==> src/rtl/mem_read_arbiter.sv <==
// Two-port read arbiter in front of a single AXI read memory port.
// One burst is in flight at a time: the grant is taken in IDLE, the address
// is presented in ADDR, and read beats are steered to the winner in DATA.
// Ties between the two requesters are broken round-robin.
module mem_read_arbiter #(
  parameter int ADDR_WIDTH = 24,
  parameter int DATA_WIDTH = 16,
  parameter int ID_WIDTH   = 8
) (
  input  logic                  aclk,
  input  logic                  resetn,
  // requester 0
  input  logic [ADDR_WIDTH-1:0] s0_axi_araddr,
  input  logic [7:0]            s0_axi_arlen,
  input  logic                  s0_axi_arvalid,
  output logic                  s0_axi_arready,
  output logic [DATA_WIDTH-1:0] s0_axi_rdata,
  output logic [1:0]            s0_axi_rresp,
  output logic                  s0_axi_rlast,
  output logic                  s0_axi_rvalid,
  input  logic                  s0_axi_rready,
  // requester 1
  input  logic [ADDR_WIDTH-1:0] s1_axi_araddr,
  input  logic [7:0]            s1_axi_arlen,
  input  logic                  s1_axi_arvalid,
  output logic                  s1_axi_arready,
  output logic [DATA_WIDTH-1:0] s1_axi_rdata,
  output logic [1:0]            s1_axi_rresp,
  output logic                  s1_axi_rlast,
  output logic                  s1_axi_rvalid,
  input  logic                  s1_axi_rready,
  // memory read-address channel
  output logic [ID_WIDTH-1:0]   m_mem_axi_arid,
  output logic [ADDR_WIDTH-1:0] m_mem_axi_araddr,
  output logic [7:0]            m_mem_axi_arlen,
  output logic [2:0]            m_mem_axi_arsize,
  output logic [1:0]            m_mem_axi_arburst,
  output logic                  m_mem_axi_arvalid,
  input  logic                  m_mem_axi_arready,
  // memory read-data channel
  input  logic [ID_WIDTH-1:0]   m_mem_axi_rid,
  input  logic [DATA_WIDTH-1:0] m_mem_axi_rdata,
  input  logic [1:0]            m_mem_axi_rresp,
  input  logic                  m_mem_axi_rlast,
  input  logic                  m_mem_axi_rvalid,
  output logic                  m_mem_axi_rready,
  output logic                  protocol_error
);

  // Every beat carries the full data bus width.
  localparam logic [2:0] LP_ARSIZE = 3'($clog2(DATA_WIDTH / 8));

  typedef enum logic [1:0] {
    IDLE = 2'd0,
    ADDR = 2'd1,
    DATA = 2'd2
  } state_t;

  state_t                r_state;
  state_t                w_state_nxt;
  logic                  r_last_grant;
  logic                  r_grant;
  logic [ADDR_WIDTH-1:0] r_araddr;
  logic [7:0]            r_arlen;
  logic [ID_WIDTH-1:0]   r_arid;
  logic [8:0]            r_beat_cnt;
  logic                  r_protocol_error;

  logic                  w_grant_vld;
  logic                  w_grant_idx;
  logic                  w_rready;
  logic                  w_beat_acc;
  logic                  w_in_data;
  logic                  w_bad_last;
  logic                  w_bad_id;

  // State register; reset abandons any burst in flight.
  always_ff @(posedge aclk or negedge resetn) begin
    if (!resetn) r_state <= IDLE;
    else         r_state <= w_state_nxt;
  end

  // Next-state decode plus the grant and ready strobes of the current state.
  always_comb begin
    w_state_nxt = r_state;
    w_grant_vld = 1'b0;
    w_grant_idx = 1'b0;
    w_rready    = 1'b0;
    case (r_state)
      IDLE: begin
        // resetn gating keeps arready low while reset is held.
        if (resetn && s0_axi_arvalid && s1_axi_arvalid) begin
          w_grant_vld = 1'b1;
          w_grant_idx = ~r_last_grant;
        end else if (resetn && s0_axi_arvalid) begin
          w_grant_vld = 1'b1;
          w_grant_idx = 1'b0;
        end else if (resetn && s1_axi_arvalid) begin
          w_grant_vld = 1'b1;
          w_grant_idx = 1'b1;
        end
        if (w_grant_vld) w_state_nxt = ADDR;
      end
      ADDR: begin
        if (m_mem_axi_arready) w_state_nxt = DATA;
      end
      DATA: begin
        w_rready = r_grant ? s1_axi_rready : s0_axi_rready;
        // Only rlast closes a burst, even one that overruns its length.
        if (m_mem_axi_rvalid && w_rready && m_mem_axi_rlast) w_state_nxt = IDLE;
      end
      default: w_state_nxt = IDLE;
    endcase
  end

  assign w_in_data  = (r_state == DATA);
  assign w_beat_acc = m_mem_axi_rvalid & w_rready;
  assign w_bad_last = m_mem_axi_rlast & (r_beat_cnt != {1'b0, r_arlen});
  assign w_bad_id   = (m_mem_axi_rid != r_arid);

  // Latch the winning request, track beats and flag malformed bursts.
  always_ff @(posedge aclk or negedge resetn) begin
    if (!resetn) begin
      r_last_grant     <= 1'b1;
      r_grant          <= 1'b0;
      r_araddr         <= '0;
      r_arlen          <= '0;
      r_arid           <= '0;
      r_beat_cnt       <= '0;
      r_protocol_error <= 1'b0;
    end else begin
      if (w_grant_vld) begin
        r_grant      <= w_grant_idx;
        r_last_grant <= w_grant_idx;
        r_araddr     <= w_grant_idx ? s1_axi_araddr : s0_axi_araddr;
        r_arlen      <= w_grant_idx ? s1_axi_arlen  : s0_axi_arlen;
        r_arid       <= ID_WIDTH'(w_grant_idx);
      end
      if (r_state == ADDR && m_mem_axi_arready) begin
        r_beat_cnt <= '0;
      end else if (w_beat_acc && r_beat_cnt != 9'h1FF) begin
        r_beat_cnt <= r_beat_cnt + 9'd1;
      end
      if (w_beat_acc && (w_bad_last || w_bad_id)) begin
        r_protocol_error <= 1'b1;
      end
    end
  end

  assign s0_axi_arready    = w_grant_vld & ~w_grant_idx;
  assign s1_axi_arready    = w_grant_vld &  w_grant_idx;

  assign m_mem_axi_arvalid = (r_state == ADDR);
  assign m_mem_axi_araddr  = r_araddr;
  assign m_mem_axi_arlen   = r_arlen;
  assign m_mem_axi_arid    = r_arid;
  assign m_mem_axi_arsize  = LP_ARSIZE;
  assign m_mem_axi_arburst = 2'b01;

  assign m_mem_axi_rready  = w_rready;
  assign s0_axi_rdata      = m_mem_axi_rdata;
  assign s1_axi_rdata      = m_mem_axi_rdata;
  assign s0_axi_rresp      = m_mem_axi_rresp;
  assign s1_axi_rresp      = m_mem_axi_rresp;
  assign s0_axi_rvalid     = w_in_data & ~r_grant & m_mem_axi_rvalid;
  assign s1_axi_rvalid     = w_in_data &  r_grant & m_mem_axi_rvalid;
  assign s0_axi_rlast      = w_in_data & ~r_grant & m_mem_axi_rlast;
  assign s1_axi_rlast      = w_in_data &  r_grant & m_mem_axi_rlast;

  assign protocol_error    = r_protocol_error;

endmodule

==> config.mk <==
export PLATFORM = asap7
export DESIGN_NAME = mem_read_arbiter
export DESIGN_NICKNAME = d
export VERILOG_FILES = /design/src/rtl/mem_read_arbiter.sv
export SDC_FILE = /design/constraint.sdc
export NUM_CORES = 1
export LEC_CHECK = 0
export BUFFER_PORTS_ARGS = -buffer_cell BUFx2_ASAP7_75t_R
export CAP_MARGIN = 20
export CORE_MARGIN = 1
export CORE_UTILIZATION = 35
export CORNER = BC
export CTS_BUF_LIST = BUFx16f_ASAP7_75t_R
export DETAILED_ROUTE_END_ITERATION = 8
export MAX_ROUTING_LAYER = M5
export PLACE_DENSITY = 0.67
export SYNTH_ARGS = -nofsm -noshare
export SYNTH_HDL_FRONTEND = slang
export SYNTH_SLANG_ARGS = --single-unit
==> constraint.sdc <==
# times in ps, capacitances in fF
create_clock -name aclk -period 253 [get_ports aclk]
set_input_delay 25.3 -clock aclk [delete_from_list [all_inputs] [get_ports aclk]]
set_output_delay 25.3 -clock aclk [all_outputs]
set_load 3 [all_outputs]
==> asap7_excerpts/config.mk <==
# Excerpt of asap7/config.mk
# A value set with ?= is a default, which the design's own settings replace.
export DONT_USE_CELLS          = *x1p*_ASAP7* *xp*_ASAP7*
export DONT_USE_CELLS          += SDF* ICG*
export IO_PLACER_H             ?= M4
export IO_PLACER_V             ?= M5
export MIN_ROUTING_LAYER       ?= M2
export MIN_CLK_ROUTING_LAYER   ?= M4
export MAX_ROUTING_LAYER       ?= M7
==> asap7_excerpts/tech.lef <==
# Excerpt of asap7/lef/asap7_tech_1x_201209.lef
LAYER M1
  TYPE ROUTING ;
  DIRECTION VERTICAL ;
  PITCH 0.036 ;
  WIDTH 0.018 ;
END M1
LAYER M2
  TYPE ROUTING ;
  DIRECTION HORIZONTAL ;
  WIDTH 0.018 ;
  PITCH 0.045 0.036 ;
END M2
LAYER M3
  TYPE ROUTING ;
  DIRECTION VERTICAL ;
  PITCH 0.036 ;
  WIDTH 0.018 ;
END M3
LAYER M4
  TYPE ROUTING ;
  DIRECTION HORIZONTAL ;
  PITCH 0.048 ;
  WIDTH 0.024 ;
END M4
LAYER M5
  TYPE ROUTING ;
  DIRECTION VERTICAL ;
  PITCH 0.048 ;
  WIDTH 0.024 ;
END M5
LAYER M6
  TYPE ROUTING ;
  DIRECTION HORIZONTAL ;
  PITCH 0.064 ;
  WIDTH 0.032 ;
END M6
LAYER M7
  TYPE ROUTING ;
  DIRECTION VERTICAL ;
  PITCH 0.064 ;
  WIDTH 0.032 ;
  TYPE ROUTING ;
  DIRECTION VERTICAL ;
END M7
# Excerpt of asap7/lef/asap7sc7p5t_28_R_1x_220121a.lef
SITE asap7sc7p5t
  CLASS CORE ;
  SIZE 0.054 BY 0.270 ;
END asap7sc7p5t
==> asap7_excerpts/setRC.tcl <==
# Excerpt of asap7/setRC.tcl
# kohm/um and fF/um, for estimates until the routed wires are extracted.
set_layer_rc -layer M2 -resistance 4.62311E-02 -capacitance 1.84542E-01
set_layer_rc -layer M3 -resistance 3.63251E-02 -capacitance 1.53955E-01
set_layer_rc -layer M4 -resistance 2.03083E-02 -capacitance 1.89434E-01
set_layer_rc -layer M5 -resistance 1.93005E-02 -capacitance 1.71593E-01
set_layer_rc -layer M6 -resistance 1.18619E-02 -capacitance 1.76146E-01
set_layer_rc -layer M7 -resistance 1.25311E-02 -capacitance 1.47030E-01
set_wire_rc -signal -resistance 3.23151E-02 -capacitance 1.73323E-01
set_wire_rc -clock -resistance 5.13971E-02 -capacitance 1.44549E-01
==> asap7_excerpts/cells.lib <==
/* Excerpt of the cell library that the flow read, with its values unchanged. Cells: for some kinds
   of gate, the type with the most total area after synthesis of run 1. It also covers part of the
   worst setup path after synthesis of run 1. Some of that path's arcs have their delay table, with
   only the index points near the path's slews and loads. Units and nominal conditions, the same in
   each file, are given once. Other cells, attributes and tables are omitted. */
/* asap7/lib/NLDM/asap7sc7p5t_AO_RVT_FF_nldm_211120.lib.gz */
library (asap7sc7p5t_AO_RVT_FF_nldm_211120) {
  delay_model : table_lookup;
  capacitive_load_unit (1,ff);
  leakage_power_unit : "1pW";
  time_unit : "1ps";
  voltage_unit : "1V";
  nom_temperature : 0;
  nom_voltage : 0.77;
  operating_conditions (PVT_0P77V_0C) {
    process : 1;
    temperature : 0;
    voltage : 0.77;
  }
  cell (AO22x1_ASAP7_75t_R) {
    area : 0.13122;
    leakage_power () {
      value : 71.8776;
    }
    pin (Y) {
      direction : output;
      function : "(A1 * A2) + (B1 * B2)";
      max_capacitance : 46.08;
    }
    pin (A1) {
      direction : input;
      capacitance : 0.415121;
    }
    pin (A2) {
      direction : input;
      capacitance : 0.451093;
    }
    pin (B1) {
      direction : input;
      capacitance : 0.439486;
    }
    pin (B2) {
      direction : input;
      capacitance : 0.466129;
    }
  }
}
/* asap7/lib/NLDM/asap7sc7p5t_INVBUF_RVT_FF_nldm_220122.lib.gz */
library (asap7sc7p5t_INVBUF_RVT_FF_nldm_211120) {
  lu_table_template (delay_template_7x7_x1) {
    variable_1 : input_net_transition;
    variable_2 : total_output_net_capacitance;
  }
  cell (BUFx2_ASAP7_75t_R) {
    area : 0.0729;
    leakage_power () {
      value : 86.9786;
    }
    pin (Y) {
      direction : output;
      function : "A";
      max_capacitance : 92.16;
    }
    pin (A) {
      direction : input;
      capacitance : 0.577042;
    }
  }
  cell (BUFx6f_ASAP7_75t_R) {
    area : 0.1458;
    pin (Y) {
      direction : output;
      function : "A";
      max_capacitance : 184.32;
      timing () {
        related_pin : "A";
        timing_sense : positive_unate;
        timing_type : combinational;
        cell_fall (delay_template_7x7_x1) {
          index_1 ("10, 20");
          index_2 ("5.76, 11.52, 23.04");
          values ( \
            "14.9841, 17.745, 22.5971", \
            "18.0847, 20.795, 25.6444" \
          );
        }
      }
    }
    pin (A) {
      direction : input;
      capacitance : 1.33316;
    }
  }
  cell (INVx1_ASAP7_75t_R) {
    area : 0.04374;
    leakage_power () {
      value : 32.6162;
    }
    pin (Y) {
      direction : output;
      function : "!A";
      max_capacitance : 46.08;
    }
    pin (A) {
      direction : input;
      capacitance : 0.683716;
    }
  }
}
/* asap7/lib/NLDM/asap7sc7p5t_SIMPLE_RVT_FF_nldm_211120.lib.gz */
library (asap7sc7p5t_SIMPLE_RVT_FF_nldm_250407) {
  lu_table_template (delay_template_7x7) {
    variable_1 : input_net_transition;
    variable_2 : total_output_net_capacitance;
  }
  cell (AND3x2_ASAP7_75t_R) {
    area : 0.10206;
    pin (Y) {
      direction : output;
      function : "(A * B * C)";
      max_capacitance : 92.16;
      timing () {
        related_pin : "B";
        timing_sense : positive_unate;
        timing_type : combinational;
        cell_rise (delay_template_7x7) {
          index_1 ("5, 10");
          index_2 ("1.44, 2.88, 5.76");
          values ( \
            "20.4906, 23.4198, 28.2793", \
            "21.4611, 24.3906, 29.2467" \
          );
        }
      }
    }
    pin (A) {
      direction : input;
      capacitance : 0.654126;
    }
    pin (B) {
      direction : input;
      capacitance : 0.612335;
    }
    pin (C) {
      direction : input;
      capacitance : 0.645518;
    }
  }
  cell (NOR3x2_ASAP7_75t_R) {
    area : 0.2916;
    pin (Y) {
      direction : output;
      function : "(!A * !B * !C)";
      max_capacitance : 92.16;
      timing () {
        related_pin : "B";
        timing_sense : negative_unate;
        timing_type : combinational;
        cell_rise (delay_template_7x7) {
          index_1 ("5, 10");
          index_2 ("1.44, 2.88");
          values ( \
            "8.42532, 10.3993", \
            "9.66255, 11.6717" \
          );
        }
      }
    }
    pin (A) {
      direction : input;
      capacitance : 2.90047;
    }
    pin (B) {
      direction : input;
      capacitance : 2.83544;
    }
    pin (C) {
      direction : input;
      capacitance : 2.63188;
    }
  }
  cell (OR3x2_ASAP7_75t_R) {
    area : 0.10206;
    pin (Y) {
      direction : output;
      function : "(A) + (B) + (C)";
      max_capacitance : 92.16;
      timing () {
        related_pin : "C";
        timing_sense : positive_unate;
        timing_type : combinational;
        cell_rise (delay_template_7x7) {
          index_1 ("10, 20");
          index_2 ("1.44, 2.88, 5.76");
          values ( \
            "14.0568, 16.3105, 20.375", \
            "16.7961, 19.055, 23.1142" \
          );
        }
      }
    }
    pin (A) {
      direction : input;
      capacitance : 0.654571;
    }
    pin (B) {
      direction : input;
      capacitance : 0.613134;
    }
    pin (C) {
      direction : input;
      capacitance : 0.643408;
    }
  }
}
/* asap7/lib/NLDM/asap7sc7p5t_SEQ_RVT_FF_nldm_220123.lib */
library (asap7sc7p5t_SEQ_RVT_FF_nldm_220123) {
  lu_table_template (delay_template_7x7) {
    variable_1 : input_net_transition;
    variable_2 : total_output_net_capacitance;
  }
  cell (DFFASRHQNx1_ASAP7_75t_R) {
    area : 0.37908;
    leakage_power () {
      value : 190.671;
    }
    pin (QN) {
      direction : output;
      function : "IQN";
      max_capacitance : 46.08;
      timing () {
        related_pin : "CLK";
        timing_sense : non_unate;
        timing_type : rising_edge;
        cell_fall (delay_template_7x7) {
          index_1 ("5, 10, 20");
          index_2 ("1.44, 2.88, 5.76");
          values ( \
            "40.4407, 46.7566, 56.3899", \
            "41.9779, 48.2945, 57.9249", \
            "44.7739, 51.0991, 60.73" \
          );
        }
      }
    }
    pin (CLK) {
      direction : input;
      capacitance : 0.503152;
    }
    pin (D) {
      direction : input;
      capacitance : 0.623429;
    }
    pin (RESETN) {
      direction : input;
      capacitance : 0.802909;
    }
    pin (SETN) {
      direction : input;
      capacitance : 1.16446;
    }
    ff (IQN,IQNN) {
      clear : "!SETN";
      clocked_on : "CLK";
      next_state : "!D";
      preset : "!RESETN";
    }
  }
}
# After elaboration in Yosys (flattened, before gate mapping)
# Cells that the tools add are included.
[classes]
add_sub_neg = 1
multipliers = 0
div_mod_pow = 0
magnitude_cmp = 0
n_eq_ne = 8
shift = 0
muxes = 18
bitwise = 13
n_reduce_logical = 12
[op_table]
columns = ["cell", "n"]
rows = [
  ["two-way mux 24 bit", 1],
  ["two-way mux 9 bit", 2],
  ["bitwise AND 1 bit", 10],
  ["two-way mux 1 bit", 10],
  ["adder 9 x 1 -> 9 bit, second input constant", 1],
  ["!= test 9 x 8 -> 1 bit", 1],
  ["!= test 9 bit, second input constant", 1],
  ["logical AND 1 bit", 8],
  ["two-way mux 8 bit", 1],
  ["!= test 8 x 1 -> 1 bit", 1],
  ["two-way mux 2 bit", 3],
  ["!= test 2 x 1 -> 1 bit, second input constant", 3],
  ["one-hot mux 2 bit (3 select lines)", 1],
  ["inverter 1 bit", 3],
  ["AND reduction 3 bit", 1],
  ["== test 2 x 1 -> 1 bit, second input constant", 1],
  ["== test 2 bit, second input constant", 1],
  ["logical NOT 2 bit", 1],
  ["nonzero test 2 bit", 1],
  ["logical OR 1 bit", 1],
]
[totals]
reg_bits = 46
latchBits = 0
ram_bits = 0
mem_bits_ro = 0
input_bits = 99
out_inout_bits = 90
wordCells = 59
mem_count = 0

# Longest topological paths before layout
# Gate-level depths: netlist of run 1.
[logic_depth]
ltp_word = 7
mapped_depth = 6
mapped_depth_nobuf = 5

# Least setup slack after synthesis of run 1
# Ideal clock, no wire load.
[synth_timing]
kind = "register to register"
startpoint = "register r_beat_cnt[1]"
endpoint = "register r_beat_cnt[6]"
setup_ps = 14.8
arrival_ps = 169.2
required_ps = 238.2
slack_ps = 69.0
stages_incl_launch_ff = 7
path_buffers = 1
path_cell_list = "DFFASRHQNx1 -> OR5x1 -> BUFx6f -> NOR3x2 -> OR3x2 -> OR4x1 -> AND3x2"
[synth_via]
elab_chain_len = 3
word_cells_on_any_way = 6
cone_classes = "add/sub: 1; eq/ne: 1; mux: 2; reduce/logical: 2"
[synth_lines]
columns = ["item", "line", "source"]
rows = [
  ["start: declaration", "66", "logic [8:0] r_beat_cnt;"],
  ["start signal: assignment", "142", "r_beat_cnt <= r_beat_cnt + 9'd1;"],
  ["adder 9 x 1 -> 9 bit or != test 9 bit (tied branches)", "142, 141", ""],
  ["two-way mux 9 bit or logical AND 1 bit (tied branches)", "141", "end else if (w_beat_acc && r_beat_cnt != 9'h1FF) begin"],
  ["two-way mux 9 bit or nonzero test 2 bit (tied branches)", "n/a", ""],
]
# Parallel ways exist; a longest one is shown, timed or not. The select of a mux whose other input is x is not followed.
# A chain may end at the register's enable or synchronous reset.

# Worst setup path after layout of run 1
[layout_timing]
startpoint = "register r_state[1]"
endpoint = "output s1_axi_arready"
[layout_via]
elab_chain_len = 3
word_cells_on_any_way = 4
cone_classes = "mux: 2; bitwise: 1; reduce/logical: 1"
[layout_lines]
columns = ["item", "line", "source"]
rows = [
  ["start: declaration", "59", "state_t r_state;"],
  ["start signal: assignment", "80", "else r_state <= w_state_nxt;"],
  ["logical NOT 2 bit *", "89", "case (r_state)"],
  ["two-way mux 1 bit", "89", ""],
  ["bitwise AND 1 bit *", "151", "assign s1_axi_arready = w_grant_vld & w_grant_idx;"],
  ["end: declaration", "26", "output logic s1_axi_arready,"],
]
# Every way passes the cells marked *; elsewhere a longest branch is shown, timed or not.

# Use of the excerpt's cells after synthesis of run 1
[synth_cell_usage]
columns = ["cell", "n", "total_area_um2"]
rows = [
  ["DFFASRHQNx1", 46, 17.438],
  ["AO22x1", 32, 4.199],
  ["BUFx2", 52, 3.791],
  ["INVx1", 39, 1.706],
  ["AND3x2", 3, 0.306],
  ["OR3x2", 3, 0.306],
  ["BUFx6f", 2, 0.292],
  ["NOR3x2", 1, 0.292],
  ["types not in the excerpt (25)", 109, 10.993],
  ["all cells", 287, 39.322],
]

# Cell delays on the worst setup path before layout of run 1
# Ideal clock, no wire load.
[synth_launch]
kind = "register to register"
launch_clk_at_ps = 0.0
[synth_path_arcs]
columns = ["cell", "arc", "edge_in_out", "in_slew_ps", "fanout", "load_cap_fF", "arc_delay_ps", "out_arrival_ps"]
rows = [
  ["DFFASRHQNx1", "CLK to QN", "rise to fall", 0.0, 5, 5.04, 52.5, 52.5],
  ["OR5x1", "B to Y", "fall to fall", 37.1, 1, 1.33, 36.8, 89.3],
  ["BUFx6f", "A to Y", "fall to fall", 15.1, 6, 6.94, 17.1, 106.4],
  ["NOR3x2", "B to Y", "fall to rise", 9.5, 2, 1.25, 9.3, 115.7],
  ["OR3x2", "C to Y", "rise to rise", 11.7, 7, 5.12, 19.9, 135.6],
  ["OR4x1", "D to Y", "rise to rise", 17.9, 1, 0.61, 14.4, 150.0],
  ["AND3x2", "B to Y", "rise to rise", 6.8, 1, 0.62, 19.2, 169.2],
]
[synth_capture]
arrival_ps = 169.2
required_ps = 238.2
slack_ps = 69.0

==> results of run 1 <==
==> state kept, by name, indices dropped and copies added, names as in the netlist <==
name              flops
m_mem_axi_araddr     24
r_beat_cnt            9
m_mem_axi_arlen       8
r_state               2
protocol_error        1
r_grant               1
r_last_grant          1
==> cell type report <==
class | count | area (um2) | area share
Timing Repair Buffer | 126 | 9.24 | 0.185
Tie cell | 58 | 2.54 | 0.0508
Clock buffer | 5 | 1.60 | 0.0321
Multi-Input combinational cell | 135 | 15.0 | 0.301
Sequential cell | 46 | 17.4 | 0.349
Tap cell | 76 | 2.22 | 0.0444
Inverter | 41 | 1.82 | 0.0365
Clock inverter | 2 | 0.0875 | 0.00175
==> power by group through the flow <==
| stage | Combinational, uW | Sequential, uW | Clock [uW] |
|---|---|---|---|
| 2_1_floorplan | 581 | 497 | 0 |
| 3_3_place_gp | 740 | 506 | 0 |
| 3_5_place_dp | 744 | 508 | 0 |
| 4_1_cts | 746 | 504 | 285 |
| 5_1_grt | 777 | 510 | 294 |
| 6_report | 741 | 503 | 282 |
==> how the worst min path moves through the flow <==
stage                                start  depth (start not counted)                   to  slack (ps)
final                     s0_axi_araddr[3]                          2  m_mem_axi_araddr[3]           6
after global routing      s0_axi_araddr[3]                          2  m_mem_axi_araddr[3]           5
after CTS                 s0_axi_araddr[8]                          2  m_mem_axi_araddr[8]           6
after detailed placement    protocol_error                          1       protocol_error          37
after global placement      protocol_error                          1       protocol_error          37
after floorplan                     resetn                          0         r_last_grant        -0.5
==> critical path, cell delays in order (launching register included) <==
cell	delay, ps
DFFASRHQNx1	50
AND3x1	20
OA211x2	32
BUFx3	31
BUFx2	27
==> metal layers <==
layer,vias up,global-route usage
M7,-,-
M6,0,-
M5,0,0.0310
M4,141,0.0380
M3,209,0.124
M2,1523,0.148
M1,1103,-
==> stage by stage <==
stage / setup WS (ps) / util / std cells / area, um2
final: 32.4 / 0.462 / 489 / 50.0
after global routing: 24.9 / 0.462 / 489 / 50.0
after CTS: 31.8 / 0.462 / 489 / 50.0
after detailed placement: 56.6 / 0.447 / 482 / 48.3
after global placement: 58.6 / 0.447 / 482 / 48.3
after floorplan: 69.0 / - / 343 / 41.8
==> synthesized netlist by cell type, drive strengths merged <==
master,n
AND2,5
AND3,9
AO21,37
AO22,32
AOI21,3
BUF,63
DFFASRHQN,46
INV,41
NAND2,4
NOR2,3
NOR3,1
OA211,4
OAI21,9
OR2,3
OR3,8
OR4,4
OR5,4
TIEHI,1
TIELO,1
XNOR2,4
XOR2,5
==> cell families (layout without fill, tap and decap cells) <==
logic type / Yosys count / count (layout)
buf+inv: 104 / 174
compound gates: 85 / 85
flops: 46 / 46
simple gates: 41 / 41
xor+xnor: 9 / 9
other cells: 2 / 58
==> run summary, run 1 <==
status: finished clean
Clock Skew: 2.13 ps
die area: 159 um2
Synth top area share: 0.443
r2r endpoint: r_beat_cnt[6]
Initial Util: 0.364
antenna-violating nets left: 0
H-tree lvl count: 2
Static Leak: 0.0220 uW
WHS: 5.91 ps
final setup TNS: 0 ps
Req. time, crit path: 228 ps
overall power: 1530 uW
sw frac: 0.359
Syn Std Cell Area: 39.3 um2
Max Clock Freq: 4530 MHz
CTS Buffer Depth: 2
post-CTS setup buffer count: 0
VDD IR max: 7.52 mV
Switch Pwr: 548 uW
Compound-Gate Fraction of Synth Area: 0.237
hold_buf cts: 0
largest family of logic cells by synthesized area: compound AO/OA/AOI/OAI gates
crit-path max FO: 35
Layout fillers: 584
wire length of the first global-routing pass: 1440 um
Max Cap Viol: 0
sequential power share: 0.330
Ports: 189
period utilization: 0.872
Worst setup startpoint: r_state[1]
R2R depth: 5
CTS tree: built
Post-Route WL: 898 um
largest net degree at the start of global routing: 47
Max Transition Viols Final: 0
most frequent cells in the layout: BUFx2, TIEHIx1, DFFASRHQNx1
Final Hold Violating Endpoints: 0
nets@finish: 512
Cell Int Power: 977 uW
dpl hpwl: 714 um
highest metal used: M5
Die W: 12.6 um
Buffers on Ports: 122
Yosys reg bits: 46
DR WL/cell: 1.84 um
GRT Total Usage: 0.0893
Residual DRC: 0
post-cts sizing count: 0
CP Capture Type: output pin
Final setup viols: 0
Setup CP Type: register to output pin
syn avg cell area: 0.137 um2
vias per cell: 6.09
Seq/Total Area, Yosys: 0.443
Area contributors post-synth: DFFASRHQNx1, AO22x1, BUFx2
vias in the first global route: 2986
post-synthesis xor/xnor area fraction: 0.0371
initial DRC count: 51
worst skew pair latency: 32 ps
GP Congestion: 0.644
Logic pwr share: 0.486
simple-gate share of the synthesized area: 0.108
Cells after Synth: 287
# rows: 38
Synth area leader: DFFASRHQNx1
GR Overflow Total: 0
P&R area growth vs syn: 27.1%
Worst Setup EP: s1_axi_arready
M3 Routed Length: 386 um
Critical Path AT: 195 ps
CTS Sinks: 46
CORE AREA: 108 um2
Syn. warnings: 1
Die H: 12.6 um
Clk pwr share: 0.185
ant diodes: 0
WL M2: 339 um
adder-cell area share of the yosys netlist: 0
synth unique cells: 33
reg2reg start: r_beat_cnt[1]
relative slew slack: 0.624
worst-margin pin slew: 120 ps
Startpoint Class: register
hold crit path type: input pin to register
CTS Buf Count: 5
unrepaired setup endpoints after global routing: false
share of layout cells above drive strength 1: 0.395
clock period minus worst slack: 221 ps
clock slew at reported path FFs: 10 ps
Power Density: 30500 mW/mm2
drt pass-1 iters: 4
commonest non-fill, non-tap cell in the layout: BUFx2
CTS root buf: BUFx16f
reg-to-reg slack, setup: 54 ps
M4 WL: 105 um
Vias: 2976
No activity file was read; power rests on OpenSTA's default activity.
==> run 2: changes to the inputs <==
- CTS_BUF_LIST: BUFx16f_ASAP7_75t_R -> not set
- CTS_CLUSTER_SIZE: not set -> 24
==> run 2 against run 1 <==
Compared with the run above:
- non-clock buffer count grew 34
- hold slack worse by 2.6 ps
- global-route usage increased by 0.17 points
- flip-flop and latch count did not move
- sequential share of layout area is 0.88 points lower
- via count grew 6.7%
- clock power decreased by 59%
- clock-buffer cell count increased by 2
- cell area grew 2.6%
- final cell count rose by 7.0%
- critical endpoint unchanged
- largest cell class unchanged
- largest power group unchanged
- highest routed layer unchanged
==> run summary, run 2 (same netlist as run 1, synthesis figures left out) <==
Static Leak: 0.0221 uW (was 0.0220 uW)
Final setup viols: 0 (unchanged)
Vias: 3174 (was 2976)
reg-to-reg slack, setup: 52 ps (was 54 ps)
ant diodes: 0 (unchanged)
Critical Path AT: 208 ps (was 195 ps)
unrepaired setup endpoints after global routing: false (unchanged)
Max Clock Freq: 4280 MHz (was 4530 MHz)
Max Cap Viol: 0 (unchanged)
r2r endpoint: r_beat_cnt[6] (unchanged)
status: finished clean (unchanged)
VDD IR max: 6.61 mV (was 7.52 mV)
vias per cell: 6.07 (was 6.09)
clock period minus worst slack: 234 ps (was 221 ps)
CTS tree: built (unchanged)
nets@finish: 546 (was 512)
vias in the first global route: 3129 (was 2986)
final setup TNS: 0 ps (unchanged)
hold crit path type: input pin to asynchronous set/reset pin (was input pin to register)
CTS root buf: BUFx2 (was BUFx16f)
post-CTS setup buffer count: 0 (unchanged)
commonest non-fill, non-tap cell in the layout: BUFx2 (unchanged)
CTS Buf Count: 5 (unchanged)
Final Hold Violating Endpoints: 0 (unchanged)
share of layout cells above drive strength 1: 0.445 (was 0.395)
R2R depth: 5 (unchanged)
worst skew pair latency: 40 ps (was 32 ps)
hold_buf cts: 32 (was 0)
max reg flops: 24 (unchanged)
Die W: 12.6 um (unchanged)
wire length of the first global-routing pass: 1480 um (was 1440 um)
period utilization: 0.923 (was 0.872)
Ports: 189 (unchanged)
Power Density: 26700 mW/mm2 (was 30500 mW/mm2)
drt pass-1 iters: 3 (was 4)
CP Capture Type: output pin (unchanged)
CTS Sinks: 46 (unchanged)
clock slew at reported path FFs: 28 ps (was 10 ps)
post-cts sizing count: 0 (unchanged)
dpl hpwl: 714 um (unchanged)
Startpoint Class: register (unchanged)
WHS: 3.33 ps (was 5.91 ps)
die area: 159 um2 (unchanged)
largest net degree at the start of global routing: 47 (unchanged)
GP Congestion: 0.644 (unchanged)
H-tree lvl count: 2 (unchanged)
GRT Total Usage: 0.0910 (was 0.0893)
relative slew slack: 0.602 (was 0.624)
P&R area growth vs syn: 30.4% (was 27.1%)
Clock Skew: 3.55 ps (was 2.13 ps)
Post-Route WL: 920 um (was 898 um)
crit-path max FO: 35 (unchanged)
Layout fillers: 585 (was 584)
most frequent cells in the layout: BUFx2, TIEHIx1, DFFASRHQNx1 (unchanged)
CTS Buffer Depth: 2 (unchanged)
DR WL/cell: 1.76 um (was 1.84 um)
GR Overflow Total: 0 (unchanged)
Initial Util: 0.364 (unchanged)
Req. time, crit path: 228 ps (about the same)
Buffers on Ports: 122 (unchanged)
Max Transition Viols Final: 0 (unchanged)
antenna-violating nets left: 0 (unchanged)
Die H: 12.6 um (unchanged)
initial DRC count: 40 (was 51)
worst-margin pin slew: 127 ps (was 120 ps)
reg2reg start: r_beat_cnt[1] (unchanged)
# rows: 38 (unchanged)
Setup CP Type: register to output pin (unchanged)
Residual DRC: 0 (unchanged)
CORE AREA: 108 um2 (unchanged)
## run 2: worst max path at each step
stage	startpoint	to	slack, ps
6_report	r_state[1]	s1_axi_arready	19
3_3_place_gp	r_beat_cnt[1]	r_beat_cnt[6]	59
4_1_cts	r_state[1]	s1_axi_arready	19
5_1_grt	r_state[1]	s0_axi_arready	10
2_1_floorplan	r_beat_cnt[1]	r_beat_cnt[6]	69
3_5_place_dp	r_beat_cnt[1]	r_beat_cnt[6]	57
## run 2: power by group
| group | leakage (uW) | internal, uW | total, uW | switching, uW |
|---|---|---|---|---|
| Sequential | 0.00524 | 428 | 499 | 70.6 |
| Combinational | 0.0166 | 372 | 753 | 382 |
| Clock | 0.000304 | 36.9 | 117 | 80.2 |
| Total | 0.0221 | 837 | 1370 | 532 |
## run 2: per-stage QoR
step                total power [uW]  cells  instance area, um2   util  setup WS (ps)
floorplan                       1080    343                41.8      -           69.0
global placement                1250    482                48.3  0.447           58.6
detailed placement              1250    482                48.3  0.447           56.6
CTS                             1380    521                51.1  0.473           18.7
global route                    1420    523                51.3  0.474           10.2
finish                          1370    523                51.3  0.474           19.5
## run 2: critical path, stage by stage, from the launching register on
cell         delay (ps)
DFFASRHQNx1          54
AND3x1               20
OA211x2              32
BUFx3                31
BUFx2                27
## run 2: area by class of cell
class / instances / area, um2 / share of cell area
sequential: 46 / 17.4 / 0.340
tie: 58 / 2.54 / 0.0495
inverter: 41 / 1.82 / 0.0356
multi-input combinational: 135 / 15.0 / 0.293
clock buffer: 7 / 0.510 / 0.00995
timing repair buffer: 160 / 11.7 / 0.229
tap: 76 / 2.22 / 0.0432
## run 2: metal layers
layer,track usage,vias to the layer above,routed length (um)
M2,0.147,1645,345
M1,-,1171,-
M6,-,0,0
M3,0.133,230,410
M5,0.0262,0,57
M4,0.0380,128,107
M7,-,-,0
==> run 3: changes to the inputs <==
- BUFFER_PORTS_ARGS: -buffer_cell BUFx2_ASAP7_75t_R -> -buffer_cell BUFx3_ASAP7_75t_R
==> run 3 against run 2 <==
Compared with the run above:
- wire length increased by 1.6%
- critical path type unchanged
- largest power group unchanged
- critical path depth is the same
- final cell count rose by 0.19%
- clock-buffer cell count rose by 1
- largest cell class unchanged
==> run summary, run 3 (same netlist as run 1, synthesis figures left out) <==
largest net degree at the start of global routing: 47 (unchanged)
post-cts sizing count: 0 (unchanged)
Startpoint Class: register (unchanged)
clock slew at reported path FFs: 29 ps (was 28 ps)
Vias: 3148 (was 3174)
CTS tree: built (unchanged)
DR WL/cell: 1.78 um (was 1.76 um)
Final Hold Violating Endpoints: 0 (unchanged)
Max Transition Viols Final: 0 (unchanged)
worst skew pair latency: 40 ps (about the same)
most used cell, CP: BUFx3
Static Leak: 0.0252 uW (was 0.0221 uW)
unrepaired setup endpoints after global routing: false (unchanged)
GP Congestion: 0.628 (was 0.644)
period utilization: 0.945 (was 0.923)
GR Overflow Total: 0 (unchanged)
Buffers on Ports: 122 (unchanged)
drt pass-1 iters: 3 (unchanged)
CTS Buffer Depth: 2 (unchanged)
P&R area growth vs syn: 35.7% (was 30.4%)
final core utilization: 0.494 (was 0.474)
antenna-violating nets left: 0 (unchanged)
slowest stage delay, CP: 55 ps (was 54 ps)
Max Cap Viol: 0 (unchanged)
overall power: 1470 uW (was 1370 uW)
Setup CP Type: register to output pin (unchanged)
most frequent cells in the layout: BUFx3, TIEHIx1, DFFASRHQNx1 (was BUFx2, TIEHIx1, DFFASRHQNx1)
Max Clock Freq: 4180 MHz (was 4280 MHz)
Clock Skew: 3.92 ps (was 3.55 ps)
CP Capture Type: output pin (unchanged)
CTS Buf Count: 5 (unchanged)
Critical-path top delay cell: DFFASRHQNx1 (unchanged)
reg-to-reg slack, setup: 50 ps (was 52 ps)
worst-margin pin slew: 110 ps (was 127 ps)
Die H: 12.6 um (unchanged)
Power Density: 27500 mW/mm2 (was 26700 mW/mm2)
share of layout cells above drive strength 1: 0.444 (was 0.445)
crit-path max FO: 35 (unchanged)
die area: 159 um2 (unchanged)
wire length of the first global-routing pass: 1510 um (was 1480 um)
Post-Route WL: 935 um (was 920 um)
vias in the first global route: 3229 (was 3129)
dpl hpwl: 707 um (was 714 um)
H-tree lvl count: 2 (unchanged)
relative slew slack: 0.655 (was 0.602)
clock period minus worst slack: 239 ps (was 234 ps)
CORE AREA: 108 um2 (unchanged)
commonest non-fill, non-tap cell in the layout: BUFx3 (was BUFx2)
CTS Sinks: 46 (unchanged)
initial DRC count: 49 (was 40)
GRT Total Usage: 0.0928 (was 0.0910)
max reg flops: 24 (unchanged)
Initial Util: 0.364 (unchanged)
CTS root buf: BUFx2 (unchanged)
Final setup viols: 0 (unchanged)
vias per cell: 6.01 (was 6.07)
r2r endpoint: r_beat_cnt[6] (unchanged)
crit path cell chain: AND3x1 -> OA211x2 -> BUFx3 -> BUFx3 (was AND3x1 -> OA211x2 -> BUFx3 -> BUFx2)
# rows: 38 (unchanged)
Req. time, crit path: 228 ps (about the same)
VDD IR max: 6.32 mV (was 6.61 mV)
Ports: 189 (unchanged)
ant diodes: 0 (unchanged)
Residual DRC: 0 (unchanged)
reg2reg start: r_beat_cnt[1] (unchanged)
Die W: 12.6 um (unchanged)
hold crit path type: input pin to asynchronous set/reset pin (unchanged)
status: finished clean (unchanged)
R2R depth: 5 (unchanged)
final setup TNS: 0 ps (unchanged)
nets@finish: 546 (unchanged)
Critical Path AT: 214 ps (was 208 ps)
-- run 3: changes by cell type in the layout (fill, tap and decap cells not counted) --
cell	change
BUFx12	+1
NOR2x1	+1
BUFx3	+121
BUFx8	+1
BUFx2	-123
-- run 3: power by group --
part           leakage (uW)  internal [uW]  switching (uW)
Clock              0.000641           76.3            84.3
Combinational        0.0193            423             387
Sequential          0.00524            428            70.1
-- run 3: final cells by class --
class,instances,area [um2]
well taps,76,2.22
repair buffers,159,13.4
tie cells,58,2.54
inverters,41,1.82
fillers,560,54.7
clock buffers,8,0.846
flip-flops and latches,46,17.4
multi-input cells,136,15.1
-- run 3: repair_timing --
item	CTS	global route
endpoints found under the hold margin	34	0
setup endpoints to repair	0	1
hold buffers	34	0
setup buffers	0	0
-- run 3: worst max path at each step --
| stage | depth (start not counted) | to | from |
|---|---|---|---|
| 3_5_place_dp | 5 | r_beat_cnt[6] | r_beat_cnt[1] |
| 4_1_cts | 4 | s0_axi_arready | r_state[1] |
| 3_3_place_gp | 4 | s0_axi_arready | r_state[1] |
| 6_report | 4 | s1_axi_arready | r_state[1] |
| 2_1_floorplan | 6 | r_beat_cnt[6] | r_beat_cnt[1] |
| 5_1_grt | 4 | s1_axi_arready | r_state[1] |
-- run 3: worst max-delay path, delay by kind of cell (launching register included) --
family	cells	cell delay [ps]
AOI/OAI and AO/OA	1	35
buffers and inverters	2	58
DFF	1	55
and+or+nand+nor	1	21
-- run 3: metal layers --
metal / vias to the layer above / global-route usage / wire length, um
M6: 0 / - / 0
M1: 1173 / - / -
M2: 1602 / 0.153 / 342
M5: 0 / 0.0247 / 58
M3: 242 / 0.134 / 414
M7: - / - / 0
M4: 131 / 0.0399 / 120
-- run 3: per-stage QoR --
stage / hold slack (ps) / cell area [um2] / instances / worst slack (ps)
after floorplan: -0.492 / 41.8 / 343 / 69.0
after global placement: 37.2 / 50.0 / 481 / 58.4
after detailed placement: 37.3 / 50.0 / 481 / 55.9
after CTS: 4.31 / 53.3 / 523 / 7.96
after global routing: 1.55 / 53.4 / 524 / 4.43
final: 3.95 / 53.4 / 524 / 14.0
